## src/rtl/mult_div_unit_if.sv

```systemverilog
// Operand/result bundle between the control datapath and mult_div_unit.
// MULTDIV_UNSIGNED_EN adds the is_unsigned select for multu/divu.
interface mult_div_unit_if #(
  parameter int WIDTH = 32
);

  logic             mult_start;
  logic             div_start;
  logic [WIDTH-1:0] a_in;
  logic [WIDTH-1:0] b_in;
`ifdef MULTDIV_UNSIGNED_EN
  logic             is_unsigned;
`endif
  logic [WIDTH-1:0] hi_out;
  logic [WIDTH-1:0] lo_out;
  logic             busy;
  logic             done;
  logic             div_zero;

  modport master (
    output mult_start, div_start, a_in, b_in,
`ifdef MULTDIV_UNSIGNED_EN
    output is_unsigned,
`endif
    input  hi_out, lo_out, busy, done, div_zero
  );

  modport slave (
    input  mult_start, div_start, a_in, b_in,
`ifdef MULTDIV_UNSIGNED_EN
    input  is_unsigned,
`endif
    output hi_out, lo_out, busy, done, div_zero
  );

endinterface

```

## src/rtl/mult_div_unit.sv

```systemverilog
// Multicycle radix-2 Booth multiplier / restoring divider producing HI/LO.
// Build option MULTDIV_UNSIGNED_EN enables bus.is_unsigned (multu/divu).
module mult_div_unit #(
  parameter int WIDTH = 32,
  parameter int CNT_W = 6
) (
  input logic            clock,
  input logic            reset,
  mult_div_unit_if.slave bus
);

  localparam int AW = WIDTH + 2;

  typedef enum logic [2:0] {
    S_IDLE = 3'd0,
    S_MULT = 3'd1,
    S_DIV  = 3'd2,
    S_FIX  = 3'd3,
    S_DONE = 3'd4
  } state_t;

  state_t           state_r, state_s;
  logic [CNT_W-1:0] cnt_r;
  logic [AW-1:0]    acc_r;      // Booth partial product / divide remainder
  logic [AW-1:0]    m_r;        // multiplicand or divisor magnitude
  logic [WIDTH-1:0] q_r;        // Booth multiplier / dividend-then-quotient
  logic             qm1_r;
  logic             corr_r;
  logic             neg_q_r;
  logic             neg_rem_r;
  logic [WIDTH-1:0] hi_r, lo_r;
  logic             busy_r, done_r, dz_r;

  logic             uns_s, a_neg_s, b_neg_s, b_zero_s, last_s;
  logic [AW-1:0]    a_ext_s, booth_sum_s, booth_acc_s, div_shift_s, div_trial_s;
  logic [WIDTH-1:0] booth_q_s, prod_hi_s;

  function automatic logic [WIDTH-1:0] cond_neg(input logic [WIDTH-1:0] v, input logic neg);
    return neg ? (~v + WIDTH'(1'b1)) : v;
  endfunction

`ifdef MULTDIV_UNSIGNED_EN
  assign uns_s = bus.is_unsigned;
`else
  assign uns_s = 1'b0;
`endif

  assign a_neg_s  = ~uns_s & bus.a_in[WIDTH-1];
  assign b_neg_s  = ~uns_s & bus.b_in[WIDTH-1];
  assign b_zero_s = (bus.b_in == {WIDTH{1'b0}});
  assign last_s   = (cnt_r == CNT_W'(WIDTH - 1));
  assign a_ext_s  = uns_s ? {2'b00, bus.a_in} : {{2{bus.a_in[WIDTH-1]}}, bus.a_in};

  // Single-iteration Booth and restoring-divide steps; unsigned multiply adds back the multiplier-MSB weight.
  always_comb begin
    booth_sum_s = acc_r;
    case ({q_r[0], qm1_r})
      2'b01:   booth_sum_s = acc_r + m_r;
      2'b10:   booth_sum_s = acc_r - m_r;
      default: booth_sum_s = acc_r;
    endcase
    booth_acc_s = {booth_sum_s[AW-1], booth_sum_s[AW-1:1]};
    booth_q_s   = {booth_sum_s[0], q_r[WIDTH-1:1]};
    if (corr_r) begin
      prod_hi_s = booth_acc_s[WIDTH-1:0] + m_r[WIDTH-1:0];
    end else begin
      prod_hi_s = booth_acc_s[WIDTH-1:0];
    end
    div_shift_s = {acc_r[AW-2:0], q_r[WIDTH-1]};
    div_trial_s = div_shift_s - m_r;
  end

  // Next-state logic.
  always_comb begin
    state_s = state_r;
    case (state_r)
      S_IDLE: begin
        if (bus.mult_start) begin
          state_s = S_MULT;
        end else if (bus.div_start) begin
          state_s = b_zero_s ? S_DONE : S_DIV;
        end else begin
          state_s = S_IDLE;
        end
      end
      S_MULT:  state_s = last_s ? S_DONE : S_MULT;
      S_DIV:   state_s = last_s ? S_FIX : S_DIV;
      S_FIX:   state_s = S_DONE;
      S_DONE:  state_s = S_IDLE;
      default: state_s = S_IDLE;
    endcase
  end

  // State register.
  always_ff @(posedge clock or negedge reset) begin
    if (!reset) begin
      state_r <= S_IDLE;
    end else begin
      state_r <= state_s;
    end
  end

  // Operand capture and iteration datapath.
  always_ff @(posedge clock or negedge reset) begin
    if (!reset) begin
      cnt_r     <= {CNT_W{1'b0}};
      acc_r     <= {AW{1'b0}};
      m_r       <= {AW{1'b0}};
      q_r       <= {WIDTH{1'b0}};
      qm1_r     <= 1'b0;
      corr_r    <= 1'b0;
      neg_q_r   <= 1'b0;
      neg_rem_r <= 1'b0;
    end else begin
      case (state_r)
        S_IDLE: begin
          if (bus.mult_start) begin
            cnt_r  <= {CNT_W{1'b0}};
            acc_r  <= {AW{1'b0}};
            m_r    <= a_ext_s;
            q_r    <= bus.b_in;
            qm1_r  <= 1'b0;
            corr_r <= uns_s & bus.b_in[WIDTH-1];
          end else if (bus.div_start) begin
            cnt_r     <= {CNT_W{1'b0}};
            acc_r     <= {AW{1'b0}};
            m_r       <= {2'b00, cond_neg(bus.b_in, b_neg_s)};
            q_r       <= cond_neg(bus.a_in, a_neg_s);
            neg_q_r   <= a_neg_s ^ b_neg_s;
            neg_rem_r <= a_neg_s;
          end
        end
        S_MULT: begin
          acc_r <= booth_acc_s;
          q_r   <= booth_q_s;
          qm1_r <= q_r[0];
          cnt_r <= cnt_r + CNT_W'(1);
        end
        S_DIV: begin
          if (div_trial_s[AW-1]) begin
            acc_r <= div_shift_s;
            q_r   <= {q_r[WIDTH-2:0], 1'b0};
          end else begin
            acc_r <= div_trial_s;
            q_r   <= {q_r[WIDTH-2:0], 1'b1};
          end
          cnt_r <= cnt_r + CNT_W'(1);
        end
        default: ;
      endcase
    end
  end

  // Registered outputs; HI/LO only change when a result completes, so a zero divisor leaves them intact.
  always_ff @(posedge clock or negedge reset) begin
    if (!reset) begin
      hi_r   <= {WIDTH{1'b0}};
      lo_r   <= {WIDTH{1'b0}};
      busy_r <= 1'b0;
      done_r <= 1'b0;
      dz_r   <= 1'b0;
    end else begin
      busy_r <= (state_s == S_MULT) || (state_s == S_DIV) || (state_s == S_FIX);
      done_r <= (state_s == S_DONE);
      if (state_r == S_IDLE && (bus.mult_start || bus.div_start)) begin
        dz_r <= ~bus.mult_start & b_zero_s;
      end
      if (state_r == S_MULT && last_s) begin
        hi_r <= prod_hi_s;
        lo_r <= booth_q_s;
      end else if (state_r == S_FIX) begin
        hi_r <= cond_neg(acc_r[WIDTH-1:0], neg_rem_r);
        lo_r <= cond_neg(q_r, neg_q_r);
      end
    end
  end

  assign bus.hi_out   = hi_r;
  assign bus.lo_out   = lo_r;
  assign bus.busy     = busy_r;
  assign bus.done     = done_r;
  assign bus.div_zero = dz_r;

endmodule

```

## src/flat_wrapper.sv

```systemverilog
// flat-port wrapper written by rule: the top's interface ports become plain ports
module mult_div_unit_flat 
#(
  parameter int WIDTH = 32,
  parameter int CNT_W = 6
)
  (clock, reset, bus_mult_start, bus_div_start, bus_a_in, bus_b_in, bus_hi_out, bus_lo_out, bus_busy, bus_done, bus_div_zero);
  mult_div_unit_if #(.WIDTH(WIDTH)) bus_i ();
  input logic clock;
  input logic reset;
  input wire logic [$bits(bus_i.mult_start)-1:0] bus_mult_start;
  input wire logic [$bits(bus_i.div_start)-1:0] bus_div_start;
  input wire logic [$bits(bus_i.a_in)-1:0] bus_a_in;
  input wire logic [$bits(bus_i.b_in)-1:0] bus_b_in;
  output wire logic [$bits(bus_i.hi_out)-1:0] bus_hi_out;
  output wire logic [$bits(bus_i.lo_out)-1:0] bus_lo_out;
  output wire logic [$bits(bus_i.busy)-1:0] bus_busy;
  output wire logic [$bits(bus_i.done)-1:0] bus_done;
  output wire logic [$bits(bus_i.div_zero)-1:0] bus_div_zero;
  assign bus_i.mult_start = bus_mult_start;
  assign bus_i.div_start = bus_div_start;
  assign bus_i.a_in = bus_a_in;
  assign bus_i.b_in = bus_b_in;
  assign bus_hi_out = bus_i.hi_out;
  assign bus_lo_out = bus_i.lo_out;
  assign bus_busy = bus_i.busy;
  assign bus_done = bus_i.done;
  assign bus_div_zero = bus_i.div_zero;
  mult_div_unit #(.WIDTH(WIDTH), .CNT_W(CNT_W)) u_core (.clock(clock), .reset(reset), .bus(bus_i));
endmodule
```

## config.mk

```make
export PLATFORM = asap7
export DESIGN_NAME = mult_div_unit_flat
export DESIGN_NICKNAME = d
export VERILOG_FILES = /design/src/rtl/mult_div_unit_if.sv /design/src/rtl/mult_div_unit.sv /design/src/flat_wrapper.sv
export SDC_FILE = /design/constraint.sdc
export NUM_CORES = 1
export LEC_CHECK = 0
export BUFFER_PORTS_ARGS = -buffer_cell BUFx2_ASAP7_75t_R
export CORE_MARGIN = 2
export CORE_UTILIZATION = 55
export CORNER = TC
export DETAILED_ROUTE_END_ITERATION = 7
export PLACE_DENSITY = 0.75
export SETUP_SLACK_MARGIN = 20.0
export SYNTH_ARGS = -nofsm -noshare
export SYNTH_HDL_FRONTEND = slang
export SYNTH_SLANG_ARGS = --single-unit
```

## constraint.sdc

```tcl
# times in ps, capacitances in fF
create_clock -name clock -period 1760 [get_ports clock]
set_input_delay 264 -clock clock [delete_from_list [all_inputs] [get_ports clock]]
set_output_delay 264 -clock clock [all_outputs]
set_load 10 [all_outputs]
```

==> results.cfg, run 1 <==
[setup_path]
crit_type = reg2reg
cp-end-kind = register
required_ps = 1818
start_kind = register
crit_arrival_ps = 865
crit_fanout = 27

[route]
antenna_left = 0
wirelength_mm = 7.842
m4_length_mm = 1.004
initialDrtViolationCount = 703
via_per_inst = 8.918
vias = 23870
drtPass1Iterations = 4
drc = 0
routedLengthm2_mm = 2.637
m3RoutedLength_mm = 3.964
wire_per_inst_um = 2.929

[cells_and_area]
area_delta_synth_final_pct = 5.513
final_common_cell = XNOR2x2
final_cell_mix = 230 x XNOR2x2, 177 x DFFASRHQNx1, 177 x TIEHIx1
layout.nets = 2565
drive_gt1_frac = 0.4077
n_antenna_cell = 0
post-route-util = 0.5892
fin_area_um2 = 312.5

[sta]
finalCritPeriodShare = 0.4581
fmax_ghz = 1.240
rsz0062_at_grt = no
fin_skew_ps = 11.47
setup_viol_count_final = 0
slew_viol_final = 0
worst_pin_slew_ps = 292.4
hold_violations = 0
timing.final.ws_setup_ps = 953.7
fin_crit_ps = 806.3
fin_setup_tns_ps = 0
relSlewSlack = 0.08613

[clock_network]
post_cts_resized = 0
clock-sinks = 177
worstSkewPairLatency_ps = 85
clockRootBuffer = BUFx8
clock_path_buffers = 2
tritoncts = built
clkTransAtPathRegs_ps = 16
numCtsBuffers = 17
h-tree-depth = 4
ctsHoldBuffers = 0
cts_setup_buffers = 0

[global_routing]
grt_max_degree = 114
grt_pass1_wl_mm = 11.73
grt_use_total = 0.1236
grt-ovfl-total = 0
grt_pass1_vias = 20610

[placement]
pre_cts_slack_ps = 906.5
placed_cell_area_um2 = 305.3
placement.io_buffers = 134
post-dp-hpwl_mm = 5.934
place_congestion = 0.6249

[floorplanning]
die-area_um2 = 740.2
initial_core_util = 0.5584
fp.dieW_um = 27.21
pin_count = 135
rows = 85
fp.coreArea_um2 = 530.4
die_h_um = 27.21

[synth]
ys_ff_latch = 177
synth-simple-area-share = 0.2196
synthAdderAreaFrac = 0.01910
synthFlopType = DFFASRHQNx1
synth_top_area_frac = 0.2265
synth_warnings = 1
synth_area_leaders = DFFASRHQNx1 23%, XNOR2x2 12%, OA211x2 5.3%
yosysSeqAreaShare = 0.2265
avgSynthCellArea_um2 = 0.1257
synth_top_cell_by_area = DFFASRHQNx1
ys_async_sr_fraction = 1.000
synth_cells = 2356
synth_xor_xnor_area_share = 0.1419
synth_comb_area_leader = compound AO/OA/AOI/OAI gates
synth_cell_types = 40
syn-cell-area_um2 = 296.2
synth-compound-area-share = 0.3161

[min_path]
hold_class = reg2reg

[status]
outcome = finished, final reports clean

[run]
drv_cap = 0
[layer usage]
metal / global-route usage / part of all wire
M2: 0.2833 / 0.34
M5: 0.02771 / 0.030
M4: 0.02972 / 0.13
M6: 0 / 0
M7: 0 / 0
M3: 0.2578 / 0.51
[final timing paths]
kind	startpoint	end	slack, ps	depth (start not counted)
max reg2reg	u_core.m_r[4]	u_core.acc_r[21]	954	13
min	u_core.bus.lo_out[8]	u_core.bus.lo_out[8]	57	1
max	u_core.m_r[4]	u_core.acc_r[21]	954	13
min reg2reg	u_core.bus.lo_out[8]	u_core.bus.lo_out[8]	57	1
min in group asynchronous	reset	u_core.cnt_r[1]	191	1
max in group asynchronous	reset	u_core.q_r[15]	1371	2
[sequential cells by signal, indices dropped and copies added (netlist names)]
name                 flops
u_core.neg_q_r           1
u_core.cnt_r             6
u_core.qm1_r             1
u_core.bus.div_zero      1
u_core.m_r              33
u_core.bus.done          1
u_core.neg_rem_r         1
u_core.acc_r            34
u_core.state_r           2
u_core.q_r              32
u_core.bus.lo_out       32
u_core.bus.hi_out       32
u_core.bus.busy          1
[critical path, stage by stage (launching register included)]
cell,delay (ps)
DFFASRHQNx1,114
AND4x1,114
AND4x1,153
AO21x1,45
XNOR2x2,39
XNOR2x2,36
OR4x1,56
OR4x1,42
AND3x1,30
OAI21x1,22
XNOR2x2,39
AND2x2,23
XNOR2x2,30
AO221x1,27
[cells in the mapped netlist, drive strengths merged, types with 26 or more instances]
cell type / instances
OA22: 26
OR3: 116
AND3: 76
OR4: 32
NAND2: 136
OA21: 141
AO221: 36
OAI21: 53
NOR2: 48
XOR2: 32
AOI21: 107
XNOR2: 230
MAJ: 40
BUF: 209
AND4: 52
DFFASRHQN: 177
OA211: 135
OR2: 59
INV: 171
AO21: 167
AND2: 135
[cell families after synthesis]
logic type | Yosys count
adders and majority gates | 42
other | 1
DFF | 177
xor gates and xnor gates | 262
buffers and inverters | 380
AOI/OAI and AO/OA | 793
and+or+nand+nor | 701
[per-stage QoR]
| stage | cells | hold slack, ps |
|---|---|---|
| 6_report | 2677 | 57.41 |
| 5_1_grt | 2677 | 58.27 |
| 4_1_cts | 2677 | 57.32 |
| 3_5_place_dp | 2646 | 57.73 |
| 3_3_place_gp | 2645 | 56.95 |
| 2_1_floorplan | 2532 | 54.75 |
[final cells by class]
type	instances	area (µm²)
clock buffers	19	5.555
clock inverters	12	1.662
fillers	2779	217.9
inverters	171	7.494
multi-input cells	1798	206.4
flip-flops and latches	177	67.10
well taps	170	4.957
tie cells	177	7.742
repair buffers	153	11.66
Power of run 1 is left out: the tool's default activity adds up to more than one toggle a clock period on the data nets, which glitch-free logic cannot reach.
==> inputs of run 2 (changes only) <==
Settings changed: ABC_AREA set to 1, PLACE_DENSITY 0.75 to 0.78.
Clock period 1760 ps to 650 ps, I/O delays scaled along.
==> run 2 against run 1 <==
Non-clock buffer count is 16 higher. Clock skew is 1.4 ps higher. Utilization is 0.74 points higher. Global-route usage is 0.89 points higher. First-iteration DRC count is 8.3% lower. Setup slack worse by 880 ps. Die area is 4.5% higher. Synthesized area is 5.3% higher. Sequential share of layout area is 1.3 points lower. Via count is 6.3% higher. Register-to-register slack worse by 880 ps.
==> results.cfg, run 2 <==
[setup_path]
required_ps = 720
start_kind = register
crit_path_top_delay_cell = DFFASRHQNx1
crit_chain = INVx1, NOR2x1, AO21x1, AND2x2, NOR2x1, OAI21x1, AND2x2, NOR2x1, INVx1, OAI21x1, AOI21x1, OAI21x1, INVx1, OAI21x1, NAND2x1, NAND2x2, INVx2, NAND2x1, AOI22x1
crit_arrival_ps = 648
worst_path_most_repeated_cell = OAI21x1
max_stage_delay_ps = 96
cp-end-kind = register
crit_type = reg2reg
crit_fanout = 15

[clock_network]
post_cts_resized = 0
h-tree-depth = 4
worstSkewPairLatency_ps = 90
clkTransAtPathRegs_ps = 16
clock-sinks = 177
numCtsBuffers = 17
clock_path_buffers = 2
ctsHoldBuffers = 0
clockRootBuffer = BUFx8
cts_setup_buffers = 0
tritoncts = built

[cells_and_area]
final_cell_mix = 355 x INVx1, 268 x AO21x1, 266 x NAND2x1
fillers = 2978
layout.nets = 2985
drive_gt1_frac = 0.2490
top_register = u_core.acc_r
largest_reg_flops = 34
area_delta_synth_final_pct = 6.729
reg.largest.list = u_core.acc_r x34, u_core.m_r x33
n_antenna_cell = 0
final_common_cell = INVx1

[floorplanning]
die-area_um2 = 773.8
die_h_um = 27.82
rows = 87
initial_core_util = 0.5590
fp.coreArea_um2 = 558.1
pin_count = 135
fp.dieW_um = 27.82

[route]
vias = 25380
m3RoutedLength_mm = 4.158
routedLengthm2_mm = 2.799
drc = 0
initialDrtViolationCount = 645
via_per_inst = 8.182
wirelength_mm = 8.625
drtPass1Iterations = 5
antenna_left = 0
wire_per_inst_um = 2.780
m4_length_mm = 1.458

[global_routing]
grt_max_degree = 101
grt-ovfl-total = 0
grt_use_total = 0.1325
grt_pass1_wl_mm = 12.86
grt_pass1_vias = 22270

[placement]
place_congestion = 0.6456
placement.io_buffers = 134
post-dp-hpwl_mm = 6.783

[synth]
ys_async_sr_fraction = 1.000
syn-cell-area_um2 = 312.0
synth_cells = 2715
synthFlopType = DFFASRHQNx1
avgSynthCellArea_um2 = 0.1149
synth_top_area_frac = 0.2150
synth_cell_types = 42
yosysSeqAreaShare = 0.2150
synth_top_cell_by_area = DFFASRHQNx1
synth_area_leaders = DFFASRHQNx1 22%, OAI21x1 8.4%, AO21x1 7.5%
ys_ff_latch = 177
synth_commonest_cells = 359 x INVx1, 268 x AO21x1, 266 x NAND2x1, 261 x NOR2x1, 224 x OAI21x1
synth.most_common_cell = INVx1
synth_warnings = 1

[run]
drv_cap = 0

[sta]
fin_crit_ps = 577.2
fmax_ghz = 1.732
slew_viol_final = 0
fin_skew_ps = 12.84
fin_setup_tns_ps = 0
worst_pin_slew_ps = 249.2
rsz0062_at_grt = no
hold_violations = 0
setup_viol_count_final = 0
finalCritPeriodShare = 0.8880
relSlewSlack = 0.2211

[status]
outcome = finished, final reports clean

[min_path]
hold_class = in2async
## run 2: final cells by class
type	instances	area, µm²	area share
multi-input combinational	2008	216.2	0.6493
sequential	177	67.10	0.2015
inverter	365	16.14	0.04847
timing repair buffer	169	13.28	0.03989
tie	177	7.742	0.02325
clock buffer	18	5.380	0.01616
tap	174	5.074	0.01524
clock inverter	14	2.085	0.006261
## run 2: stage by stage
| step | hold slack [ps] | area, µm² | instances | setup WS [ps] | utilization |
|---|---|---|---|---|---|
| finish | 23.34 | 333.0 | 3102 | 72.78 | 0.5967 |
| global route | 22.46 | 333.0 | 3102 | 51.25 | 0.5967 |
| CTS | 33.56 | 333.0 | 3102 | 78.04 | 0.5967 |
| detailed placement | 57.07 | 325.5 | 3070 | 79.94 | 0.5833 |
| global placement | 56.60 | 325.5 | 3070 | 91.42 | 0.5833 |
| floorplan | 54.64 | 319.7 | 2891 | 152.3 | - |
## run 2: critical path, delay by kind of cell, from the launching register on
| family | cells | cell delay [ps] |
|---|---|---|
| AOI/OAI and AO/OA | 7 | 143 |
| DFF | 1 | 96 |
| buffers and inverters | 4 | 118 |
| and+or+nand+nor | 8 | 181 |
## run 2: logic make-up after synthesis
family / share of synthesized area
compound gates: 0.3310
xor+xnor: 0.09360
fa+ha+maj: 0.002570
buf+inv: 0.09187
flops: 0.2150
other cells: 0.0001402
simple gates: 0.2658
## run 2: path summary, 6_finish.rpt
| kind | start | end | slack, ps | cells past startpoint |
|---|---|---|---|---|
| max in group asynchronous | reset | u_core.m_r[8] | 429 | 2 |
| hold reg to reg | u_core.bus.lo_out[26] | u_core.bus.lo_out[26] | 56 | 1 |
| hold / removal | reset | u_core.bus.hi_out[22] | 23 | 1 |
| setup reg to reg | u_core.m_r[14] | u_core.acc_r[4] | 73 | 19 |
| setup / recovery | u_core.m_r[14] | u_core.acc_r[4] | 73 | 19 |
| min in group clock | bus_b_in[2] | u_core.m_r[2] | 46 | 3 |
## run 2: per-layer routing
metal  up-vias  GRT usage  share of wire
M3        2199     0.2652           0.48
M2       13820     0.3046           0.32
M1        9172          -              -
M7           -          0              0
M6           0          0        0.00081
M4         177    0.05293           0.17
M5           8    0.02300          0.023
Power of run 2 is left out for the same reason.
